==> src/rtl/itch_pkg.sv <==
// Shared ITCH decoder definitions: message types,
// Replace Order field layout and decoder states.
package itch_pkg;

  localparam logic [7:0] ITCH_TYPE_ADD     = 8'h41;
  localparam logic [7:0] ITCH_TYPE_DELETE  = 8'h44;
  localparam logic [7:0] ITCH_TYPE_EXEC    = 8'h45;
  localparam logic [7:0] ITCH_TYPE_REPLACE = 8'h55;
  localparam logic [7:0] ITCH_TYPE_CANCEL  = 8'h58;

  localparam int REPLACE_LEN = 27;

  localparam int OLD_REF_OFF = 1;
  localparam int OLD_REF_LEN = 8;
  localparam int NEW_REF_OFF = 9;
  localparam int NEW_REF_LEN = 8;
  localparam int SHARES_OFF  = 17;
  localparam int SHARES_LEN  = 4;
  localparam int PRICE_OFF   = 21;
  localparam int PRICE_LEN   = 4;

  typedef enum logic [1:0] {
    IDLE,
    PARSE,
    SKIP
  } dec_state_e;

endpackage

==> src/rtl/itch_lane_capture.sv <==
// One big-endian message field, loaded from whichever
// beat lanes land on its byte offsets.
module itch_lane_capture #(
  parameter int BPC         = 4,
  parameter int FIELD_OFF   = 1,
  parameter int FIELD_BYTES = 8,
  parameter int OFF_W       = 6,
  localparam int CW         = $clog2(BPC) + 1
) (
  input  logic                     clk,
  input  logic                     rst,
  input  logic                     en,
  input  logic                     clr,
  input  logic [OFF_W-1:0]         off,
  input  logic [8*BPC-1:0]         data_in,
  input  logic [CW-1:0]            bytes_in,
  output logic [8*FIELD_BYTES-1:0] field
);

  logic [8*FIELD_BYTES-1:0] field_d;

  always_comb begin
    field_d = field;
    for (int k = 0; k < BPC; k++) begin
      for (int j = 0; j < FIELD_BYTES; j++) begin
        if (k < int'(bytes_in) &&
            int'(off) + k == FIELD_OFF + j)
          field_d[8*(FIELD_BYTES-1-j) +: 8] =
            data_in[8*k +: 8];
      end
    end
  end

  // clear wins over a same-cycle load
  always_ff @(posedge clk) begin
    if (rst || clr)
      field <= '0;
    else if (en)
      field <= field_d;
  end

endmodule

==> src/rtl/itch_replace_decoder_wide.sv <==
// Multi-byte-per-beat Replace Order ('U') decoder with
// speculative first-beat capture and length qualification.
module itch_replace_decoder_wide
  import itch_pkg::*;
#(
  parameter int          BPC        = 4,
  parameter logic [7:0]  MSG_TYPE   = ITCH_TYPE_REPLACE,
  parameter int          MSG_LENGTH = REPLACE_LEN,
  parameter int          OFF_W      = 6,
  localparam int         CW         = $clog2(BPC) + 1
) (
  input  logic               clk,
  input  logic               rst,
  input  logic [8*BPC-1:0]   data_in,
  input  logic               valid_in,
  input  logic [CW-1:0]      bytes_in,
  input  logic               last_in,
  output logic               replace_internal_valid,
  output logic               replace_packet_invalid,
  output logic [63:0]        replace_old_order_ref,
  output logic [63:0]        replace_new_order_ref,
  output logic [31:0]        replace_shares,
  output logic [31:0]        replace_price
);

  localparam int SW = OFF_W + 1;

  dec_state_e       state, state_d;
  logic [OFF_W-1:0] off, off_d;
  logic [SW-1:0]    sum;
  logic             hit, len_eq, len_gt;
  logic             cap_en, clr, ok_d, bad_d;

  assign sum    = {1'b0, off} + SW'(bytes_in);
  assign len_eq = (sum == SW'(MSG_LENGTH));
  assign len_gt = (sum >  SW'(MSG_LENGTH));
  assign hit    = (state == PARSE) ||
                  (data_in[7:0] == MSG_TYPE);

  always_comb begin
    state_d = state;
    off_d   = off;
    cap_en  = 1'b0;
    clr     = 1'b0;
    ok_d    = 1'b0;
    bad_d   = 1'b0;
    if (valid_in) begin
      unique case (state)
        SKIP: begin
          off_d = sum[OFF_W] ? '1 : sum[OFF_W-1:0];
          if (last_in) begin
            state_d = IDLE;
            off_d   = '0;
          end
        end
        default: begin
          cap_en = 1'b1;
          off_d  = sum[OFF_W-1:0];
          if (last_in) begin
            state_d = IDLE;
            off_d   = '0;
            ok_d    = hit && len_eq;
            bad_d   = hit && !len_eq;
          end else if (!hit) begin
            state_d = SKIP;
          end else if (len_gt) begin
            state_d = SKIP;
            bad_d   = 1'b1;
          end else begin
            state_d = PARSE;
          end
          clr = bad_d;
        end
      endcase
    end
  end

  always_ff @(posedge clk) begin
    if (rst) begin
      state                  <= IDLE;
      off                    <= '0;
      replace_internal_valid <= 1'b0;
      replace_packet_invalid <= 1'b0;
    end else begin
      state                  <= state_d;
      off                    <= off_d;
      replace_internal_valid <= ok_d;
      replace_packet_invalid <= bad_d;
    end
  end

  itch_lane_capture #(
    .BPC(BPC), .FIELD_OFF(OLD_REF_OFF),
    .FIELD_BYTES(OLD_REF_LEN), .OFF_W(OFF_W)
  ) u_old_ref (
    .clk(clk), .rst(rst), .en(cap_en), .clr(clr),
    .off(off), .data_in(data_in), .bytes_in(bytes_in),
    .field(replace_old_order_ref)
  );

  itch_lane_capture #(
    .BPC(BPC), .FIELD_OFF(NEW_REF_OFF),
    .FIELD_BYTES(NEW_REF_LEN), .OFF_W(OFF_W)
  ) u_new_ref (
    .clk(clk), .rst(rst), .en(cap_en), .clr(clr),
    .off(off), .data_in(data_in), .bytes_in(bytes_in),
    .field(replace_new_order_ref)
  );

  itch_lane_capture #(
    .BPC(BPC), .FIELD_OFF(SHARES_OFF),
    .FIELD_BYTES(SHARES_LEN), .OFF_W(OFF_W)
  ) u_shares (
    .clk(clk), .rst(rst), .en(cap_en), .clr(clr),
    .off(off), .data_in(data_in), .bytes_in(bytes_in),
    .field(replace_shares)
  );

  itch_lane_capture #(
    .BPC(BPC), .FIELD_OFF(PRICE_OFF),
    .FIELD_BYTES(PRICE_LEN), .OFF_W(OFF_W)
  ) u_price (
    .clk(clk), .rst(rst), .en(cap_en), .clr(clr),
    .off(off), .data_in(data_in), .bytes_in(bytes_in),
    .field(replace_price)
  );

endmodule

==> config.mk <==
export PLATFORM = asap7
export DESIGN_NAME = itch_replace_decoder_wide
export DESIGN_NICKNAME = d
export VERILOG_FILES = /design/src/rtl/itch_pkg.sv /design/src/rtl/itch_lane_capture.sv /design/src/rtl/itch_replace_decoder_wide.sv
export SDC_FILE = /design/constraint.sdc
export NUM_CORES = 1
export LEC_CHECK = 0
export ABC_AREA = 1
export BUFFER_PORTS_ARGS = -buffer_cell BUFx2_ASAP7_75t_R
export CAP_MARGIN = 30
export CELL_PAD_IN_SITES_DETAIL_PLACEMENT = 0
export CELL_PAD_IN_SITES_GLOBAL_PLACEMENT = 2
export CORE_MARGIN = 1.2
export CORE_UTILIZATION = 34
export CORNER = WC
export CTS_CLUSTER_DIAMETER = 20
export DETAILED_ROUTE_END_ITERATION = 7
export PLACE_DENSITY_LB_ADDON = 0.1
export SETUP_SLACK_MARGIN = 5.0
export SYNTH_ARGS = -nofsm -noshare
export SYNTH_HDL_FRONTEND = slang
export SYNTH_HIERARCHICAL = 1
export SYNTH_MINIMUM_KEEP_SIZE = 0
export SYNTH_SLANG_ARGS = --single-unit
==> constraint.sdc <==
# times in ps, capacitances in fF
create_clock -name clk -period 655 [get_ports clk]
set_input_delay 98.25 -clock clk [delete_from_list [all_inputs] [get_ports clk]]
set_output_delay 98.25 -clock clk [all_outputs]
set_load 0.5 [all_outputs]
---- After elaboration in Yosys (flattened, before gate mapping) ----
Index checks and enable logic that the tools add are counted.
operators by class
  add/subtract/negate cells ............... 4
  order comparisons ....................... 5
  eq/ne operators ......................... 101
  multiplexer cells ....................... 112
  bitwise gates (word level) .............. 2
  reductions and logical operators ........ 151
operators by type and width
  operator               count
  $eq A32 B6 Y1 const B  27
  $eq A32 B5 Y1 const B  24
  $mux W8                96
  $eq A32 B4 Y1 const B  12
  $eq A32 B3 Y1 const B  6
  $logic_and A1 B1 Y1    98
  $eq A32 B2 Y1 const B  3
  $reduce_bool A4 Y1     24
  $eq A6 B6 Y1 const B   9
  $reduce_and A2 Y1      25
  $eq A6 B5 Y1 const B   8
  $eq A6 B4 Y1 const B   4
  $mux W6                4
  $add A6 B2 Y7 const B  2
  $eq A6 B3 Y1 const B   2
  $mux W2                5
  $eq A8 B7 Y1 const B   1
  $add A6 B1 Y7 const B  1
  $add A6 B3 Y7          1
  $eq A7 B5 Y1 const B   1
  $gt A7 B5 Y1 const B   1
  $mux W1                7
  $eq A6 B2 Y1 const B   1
  $lt A1 B3 Y1 const A   2
  8 further kinds        11
word-level totals
  register bits after elaboration ......... 202
  input bits .............................. 39
  output and inout port bits .............. 194
  word-level logic and storage cells ...... 403

---- Logic depth before layout (Yosys ltp) ----
Gate-level depths: netlist of run 1.
  depth in word-level cells ............... 8
  depth in mapped cells ................... 15
  mapped depth without buffers ............ 14

---- By module ----
Netlist of run 1, hierarchy kept.
by module, submodules not included
  module                         instances  cells an instance  area each (µm²)  seq. area each (µm²)
  itch_lane_capture (u_new_ref)  1          864                93.735           18.662
  itch_lane_capture (u_old_ref)  1          813                89.725           18.662
  itch_lane_capture (u_price)    1          457                48.551           9.331
  itch_lane_capture (u_shares)   1          449                48.260           9.331
  itch_replace_decoder_wide      1          116                12.495           2.916

---- Worst setup path before layout of run 1 ----
No wires, ideal clock.
  kind .................................... flip-flop to flip-flop
  start ................................... register off[0]
  end ..................................... register u_price.field[22]
  data arrival time ....................... 607.7 ps
  data required time ...................... 625.0 ps
  slack ................................... 17.4 ps
  cell stages (with the launch flop) ...... 11
  path buffers ............................ 2
  clock period less this slack ............ 637.6 ps
  path through ............................ DFFHQNx1 -> INVx1 -> BUFx2 -> NOR2x1 -> NAND2x1 -> NOR3x1 -> NAND2x1 -> AOI21x1 -> BUFx6f -> AND2x2 -> AOI21x1
on the way
  word-level cells in the longest chain between the ends .. 8
  elaborated cells between the ends (all ways) .. 27
ends and longest elaborated chain
  what                                                   line                                                              text
  start: declaration                                     itch_replace_decoder_wide.sv:29                                   logic [OFF_W-1:0] off, off_d;
  start signal: assignment                               itch_replace_decoder_wide.sv:81                                   off <= '0;
  start signal: assignment                               itch_replace_decoder_wide.sv:86                                   off <= off_d;
  $add A6 B3 Y7                                          itch_replace_decoder_wide.sv:34                                   assign sum = {1'b0, off} + SW'(bytes_in);
  $gt A7 B5 Y1 / $eq A7 B5 Y1 (equally long branches)    itch_replace_decoder_wide.sv:36, itch_replace_decoder_wide.sv:35
  $mux W1 / $logic_not A1 Y1 (equally long branches)     itch_replace_decoder_wide.sv:66, itch_replace_decoder_wide.sv:63
  $mux W1 / $logic_and A1 B1 Y1 (equally long branches)  itch_replace_decoder_wide.sv:64, itch_replace_decoder_wide.sv:63
  $mux W1                                                itch_replace_decoder_wide.sv:59                                   if (last_in) begin
  $mux W1                                                itch_replace_decoder_wide.sv:48                                   unique case (state)
  $mux W1                                                itch_replace_decoder_wide.sv:47                                   if (valid_in) begin
  $logic_or A1 B1 Y1                                     itch_lane_capture.sv:36                                           if (rst || clr)
  end signal: assignment                                 itch_lane_capture.sv:39                                           field <= field_d;
  end: declaration                                       itch_lane_capture.sv:17                                           output logic [8*FIELD_BYTES-1:0] field
Parallel ways exist; a longest one is shown, timed or not.
A chain may end at the register's enable or synchronous reset.

---- Worst setup path after layout of run 1 ----
  start ................................... register off[1]
  end ..................................... register u_new_ref.field[30]
on the way
  word-level cells in the longest chain between the ends .. 8
  elaborated cells between the ends (all ways) .. 27
ends and longest elaborated chain
  what                                                   line
  $add A6 B3 Y7                                          itch_replace_decoder_wide.sv:34
  $gt A7 B5 Y1 / $eq A7 B5 Y1 (equally long branches)    itch_replace_decoder_wide.sv:36, itch_replace_decoder_wide.sv:35
  $mux W1 / $logic_not A1 Y1 (equally long branches)     itch_replace_decoder_wide.sv:66, itch_replace_decoder_wide.sv:63
  $mux W1 / $logic_and A1 B1 Y1 (equally long branches)  itch_replace_decoder_wide.sv:64, itch_replace_decoder_wide.sv:63
  $mux W1                                                itch_replace_decoder_wide.sv:59
  $mux W1                                                itch_replace_decoder_wide.sv:48
  $mux W1                                                itch_replace_decoder_wide.sv:47
  $logic_or A1 B1 Y1                                     itch_lane_capture.sv:36
  end signal: assignment                                 itch_lane_capture.sv:39
  end: declaration                                       itch_lane_capture.sv:17
Parallel ways exist; a longest one is shown, timed or not.

==> results.cfg, run 1 <==
[sta]
hold_viol = 0
max_clock_freq_mhz = 1600
min_period_ps = 626
relSlewSlack_pct = 33.7
finalSetupViolCount = 0
finalCritPeriodShare_pct = 95.6
tns_ps = 0
rsz0062_at_grt = false
drv_slew = 0
finalClockSkew_ps = 11.7
fin_ws_ps = 29.1
worst_pin_slew_ps = 212
fin_hold_ws_ps = 20.7

[critical_path]
reg2regPathDepth = 11
cp-end-kind = register
r2r_end = u_new_ref/field[30]
cp.arrival_ps = 724
reg2reg_slack_ps = 29
r2r-start = off[1]
start_kind = register
cp.required_ps = 753
setup.worst_path.class = reg -> reg
crit_fanout = 24

[cells_and_area]
area_delta_synth_final_pct = 12.3
finish.instance_area_um2 = 329
antenna_cells = 0
seqCellArea_um2 = 58.9
fin_nets = 3036
multiInputGateArea_um2 = 202
fillers = 4706
drive_above_1_share_pct = 25.8

[cts]
cts_root_buf = BUFx8
htree_levels = 1
clk_path_buf_depth = 3
clock-sinks = 202
clk_pin_slew_ps = 21
cts_tree = built
hold_buffers = 0
numCtsBuffers = 16
clk_latency_ps = 124

[floorplan]
coreArea_um2 = 853
dieArea_um2 = 1010
initial_core_util_pct = 34.3
num_rows = 108
ios = 233
dieWidth_um = 31.7
die_h_um = 31.7

[pwr]
p_leak_nw = 4430
peakVddDrop_v = 0.00195
clockPowerShare_pct = 38.1
comb_power_share_pct = 23.6
p_sw_mw = 0.243
p_sw_share_pct = 30.8
pwr-share-seq_pct = 38.2
internal_power_mw = 0.541
power_density_nw_per_um2 = 2400

[min_path]
min_path_type = in -> reg
worstHoldStart = valid_in
whs_endpoint = state[1]
holdPathStages = 3

[detailed_routing]
drt-initial-drc-count = 342
avgRoutedWirePerCell_um = 3.01
dr.pass1.iters = 4
final_antenna_net_count = 0
vias = 24100
drc = 0
vias_per_cell = 7.35
routed_wl_um = 9860

[grt]
grt_pass1_vias = 21900
grtUsageTotal_pct = 11.5
overflow = 0
grt_max_degree = 25
grt_pass1_wl_um = 14100

[synth]
syn_area_um2 = 293
avgSynthCellArea_um2 = 0.108
synth_most_common_cell = INVx1
ys_top_cells_by_count = INVx1 (395), OAI21x1 (371), AOI21x1 (353)
synthesis.nets = 2739
yosysTopAreaCellShare_pct = 20.1
synth_area_leaders = DFFHQNx1 (20%), OAI21x1 (15%), AOI21x1 (14%), NAND2x1 (8.6%), NOR2x1 (8.5%)
ys_ff_latch = 202
synth-seq-area-share_pct = 20.1
synth_ff_type = DFFHQNx1
ys.warnings.count = 36
yosysTopAreaCell = DFFHQNx1
synthArstFlopShare_pct = 0
synthDistinctLibCells = 38
netlist_instances = 2699

[flow_run]
drv_cap = 0

[placed_design]
hpwl_um = 7430
dp_slack_ps = -4.72
place_area_um2 = 321
port_buffers = 232
place.gp.congestion = 0.609

[outcome]
status = completed
==> power groups by stage <==
stage                     combinational, mW  sequential (mW)  clock [mW]
after global routing                  0.195            0.302       0.318
final                                 0.187            0.302       0.301
after CTS                             0.186            0.302       0.308
after global placement                0.186            0.311           0
after detailed placement              0.186            0.311           0
after floorplan                       0.132            0.311           0
==> worst max path at each step <==
stage,from,to
6_report,off[1],u_new_ref/field[30]
5_1_grt,off[1],u_new_ref/field[31]
4_1_cts,off[2],u_new_ref/field[39]
3_5_place_dp,bytes_in[2],u_new_ref/field[6]
3_3_place_gp,bytes_in[2],u_new_ref/field[20]
2_1_floorplan,off[0],u_price/field[22]
==> sequential cells by signal (all words and copies together) (netlist names) <==
signal                  flops
u_price/field              32
state                       2
off                         6
replace_internal_valid      1
u_new_ref/field            64
u_shares/field             32
u_old_ref/field            64
replace_packet_invalid      1
==> cell usage in the layout (no fill, tap or decap), types with 4 or more instances in the layout <==
master    synthesis  layout
AOI211x1          5       5
DFFHQNx1        202     202
BUFx5             4       9
INVx2            20      22
BUFx16f           0      14
OAI22x1          11      11
BUFx6f           22      21
AO21x1          153     153
BUFx2            91     344
AOI21x1         353     353
INVx4             4       5
OAI21x1         371     371
AND2x2          166     166
NAND2x2          22      22
XOR2x2            4       4
NOR2x1          284     284
NAND3x1          30      29
NOR3x1           28      28
BUFx3            15      44
OA21x2           75      75
NAND2x1         289     289
NAND3x2           3       4
AND3x1           51      51
OR4x1             5       5
INVx3             4       4
AND4x1           10      10
INVx1           395     393
OR3x1            33      33
AOI22x1          11      11
NOR2x2           22      22
==> layer usage <==
metal | global-route usage (%) | wire length (µm) | vias up
M1 | - | - | 9315
M2 | 28.5 | 4320 | 13400
M3 | 22.9 | 4650 | 1146
M4 | 2.57 | 649 | 189
M5 | 1.70 | 233 | 0
M6 | 0 | 0 | 0
M7 | 0 | 0 | -
==> through the flow <==
stage,util [%],cells,total power [mW]
after floorplan,-,2699,0.443
after global placement,37.6,3247,0.497
after detailed placement,37.6,3247,0.497
after CTS,38.5,3274,0.796
after global routing,38.5,3276,0.815
final,38.5,3276,0.789
==> cell type report <==
class,instances,area share (%)
clock buffers,24,2.15
clock inverters,3,0.155
inverters,423,5.82
multi-input cells,1935,61.5
flip-flops and latches,202,17.9
well taps,271,2.40
repair buffers,418,10.1
==> kinds of logic (layout without fill, tap and decap cells) <==
group / Yosys count / in the layout / share of synthesized area [%]
xor+xnor: 5 / 5 / 0.279
compound gates: 980 / 980 / 37.5
simple gates: 949 / 949 / 31.2
buf+inv: 562 / 868 / 10.9
flops: 202 / 202 / 20.1
fa+ha+maj: 1 / 1 / 0.0697
==> what timing repair did <==
item,in CTS,in global routing
setup buffers,0,2
gates resized for setup,0,3
setup endpoints to repair,0,101
==> critical path, cell delays in order, from the launching register on <==
cell and delay [ps]:
DFFHQNx1 97, INVx2 21, BUFx5 64, INVx1 50
NOR2x2 42, INVx2 57, NOR3x1 47, BUFx2 66
INVx1 60, OA21x2 49, OAI21x1 21, AOI21x1 18
Note: power is estimated with default switching activity, not from simulation.
==> run 2, diff against run 1 <==
Settings changed: ABC_AREA 1 to unset, BUFFER_PORTS_ARGS -buffer_cell BUFx2_ASAP7_75t_R to -buffer_cell BUFx3_ASAP7_75t_R, CORE_UTILIZATION 34 to 35.
==> results.cfg, run 2 <==
[min_path]
whs_endpoint = replace_internal_valid
min_path_type = in -> reg
holdPathStages = 2
worstHoldStart = last_in

[cells_and_area]
reg_top3 = u_new_ref/field: 64 flops, u_old_ref/field: 64 flops
fin_nets = 2443
drive_above_1_share_pct = 41.7
antenna_cells = 0
area_delta_synth_final_pct = 8.10
finish.instance_area_um2 = 290
final_cell_mix = INVx1 (267), BUFx3 (252), OA211x2 (211)
final_common_cell = INVx1

[sta]
finalSetupViolCount = 0
drv_slew = 0
relSlewSlack_pct = 23.3
worst_pin_slew_ps = 245
rsz0062_at_grt = false
min_period_ps = 632
fin_hold_ws_ps = 19.0
finalClockSkew_ps = 11.4
max_clock_freq_mhz = 1580
finalCritPeriodShare_pct = 96.6
hold_viol = 0

[grt]
grtUsageTotal_pct = 12.2
grt_pass1_wl_um = 13500
overflow = 0
grt_max_degree = 54
grt_pass1_vias = 20800

[detailed_routing]
final_antenna_net_count = 0
vias_per_cell = 9.00
vias = 24000
drt-initial-drc-count = 861
drc = 0
routed_wl_um = 9700
dr.pass1.iters = 4
avgRoutedWirePerCell_um = 3.64

[cts]
clk_pin_slew_ps = 21
numCtsBuffers = 16
cts_root_buf = BUFx8
clk_latency_ps = 124
clk_path_buf_depth = 3
clock-sinks = 202
htree_levels = 1
hold_buffers = 0
cts_tree = built

[synth]
avgSynthCellArea_um2 = 0.116
synthArstFlopShare_pct = 0
synth_area_leaders = DFFHQNx1 (22%), OA211x2 (9.2%), AO221x1 (7.9%), AO21x1 (6.6%), OA21x2 (5.6%)
synth_most_common_cell = INVx1
netlist_instances = 2306
syn_area_um2 = 268
synthDistinctLibCells = 55
yosysTopAreaCellShare_pct = 22.0
synth-seq-area-share_pct = 22.0
ys.warnings.count = 36
ys_top_cells_by_count = INVx1 (271), OA211x2 (211), AO21x1 (202), DFFHQNx1 (202), BUFx2 (180)
synth_ff_type = DFFHQNx1
yosysTopAreaCell = DFFHQNx1
synthesis.nets = 2346
ys_ff_latch = 202

[placed_design]
place_area_um2 = 282
place.gp.congestion = 0.575
hpwl_um = 6020
port_buffers = 232

[floorplan]
dieArea_um2 = 905
num_rows = 101
initial_core_util_pct = 35.7
ios = 233
die_h_um = 30.1
coreArea_um2 = 752
dieWidth_um = 30.1

[critical_path]
crit_fanout = 19
cp.arrival_ps = 731
reg2regPathDepth = 9
r2r-start = off[5]
r2r_end = u_new_ref/field[13]
start_kind = register
cp.required_ps = 754
setup.worst_path.class = reg -> reg
reg2reg_slack_ps = 23
cp-end-kind = register

[pwr]
p_leak_nw = 4130
peakVddDrop_v = 0.00179
power_density_nw_per_um2 = 2610

[flow_run]
drv_cap = 0

[outcome]
status = completed
[run 2: cells by family (layout without fill, tap and decap cells)]
| group | after synthesis | count (layout) | share of synthesized area, % |
|---|---|---|---|
| adders and majority gates | 1 | 1 | 0.0761 |
| buffers and inverters | 556 | 662 | 13.7 |
| and+or+nand+nor | 630 | 630 | 22.7 |
| xor gates and xnor gates | 6 | 6 | 0.364 |
| AOI/OAI and AO/OA | 911 | 911 | 41.1 |
| DFF | 202 | 202 | 22.0 |
[run 2: cell type report]
type                       instances  area (µm²)
clock buffer                      24        6.46
clock inverter                     3       0.467
inverter                         279        12.4
multi-input combinational       1548         173
fill                            3930         462
tap                              253        7.38
timing repair buffer             356        31.4
sequential                       202        58.9
[run 2: per-stage QoR]
stage                     power [mW]  cells  utilization (%)  TNS [ps]  setup WS, ps
after detailed placement       0.482   2635             37.5         0          11.8
after floorplan                0.432   2306                -      -301         -12.0
final                          0.758   2665             38.5         0          22.5
after CTS                      0.759   2662             38.5         0          16.0
after global routing           0.778   2665             38.5         0          8.78
after global placement         0.482   2635             37.5         0          12.1
[run 2: worst max-delay path: stages (launching register included)]
cell	delay, ps
DFFHQNx1	103
INVx1	73
NOR2x2	65
BUFx2	78
AND3x1	45
BUFx2	51
NAND2x1	57
OA21x2	49
AO221x1	40
AND3x1	39
[run 2: how the worst max path moves through the flow]
| stage | startpoint | endpoint | slack (ps) | cells past startpoint |
|---|---|---|---|---|
| floorplan | off[0] | u_price/field[23] | -12 | 13 |
| global route | off[5] | u_new_ref/field[22] | 9 | 9 |
| finish | off[5] | u_new_ref/field[13] | 23 | 9 |
| CTS | off[1] | u_new_ref/field[20] | 16 | 10 |
| detailed placement | bytes_in[0] | u_old_ref/field[33] | 12 | 12 |
| global placement | bytes_in[0] | u_old_ref/field[37] | 12 | 12 |
[run 2: per-layer routing]
| layer | wire length, µm | up-vias | part of all wire (%) | track usage, % |
|---|---|---|---|---|
| M3 | 4590 | 1843 | 47 | 24.3 |
| M1 | - | 8661 | - | - |
| M6 | 2 | 0 | 0.021 | 0 |
| M7 | 0 | - | 0 | 0 |
| M2 | 3910 | 13200 | 40 | 29.7 |
| M4 | 957 | 250 | 9.9 | 3.42 |
| M5 | 245 | 2 | 2.5 | 2.00 |
[run 2: report_power, final]
group,internal (mW),switching (mW)
clock,0.164,0.118
combinational,0.0722,0.0985
sequential,0.299,0.00282
[run 2: what timing repair did]
item                       in CTS  in global routing
setup endpoints to repair       0                 69
resized for setup               0                  7
setup buffers                   0                  3
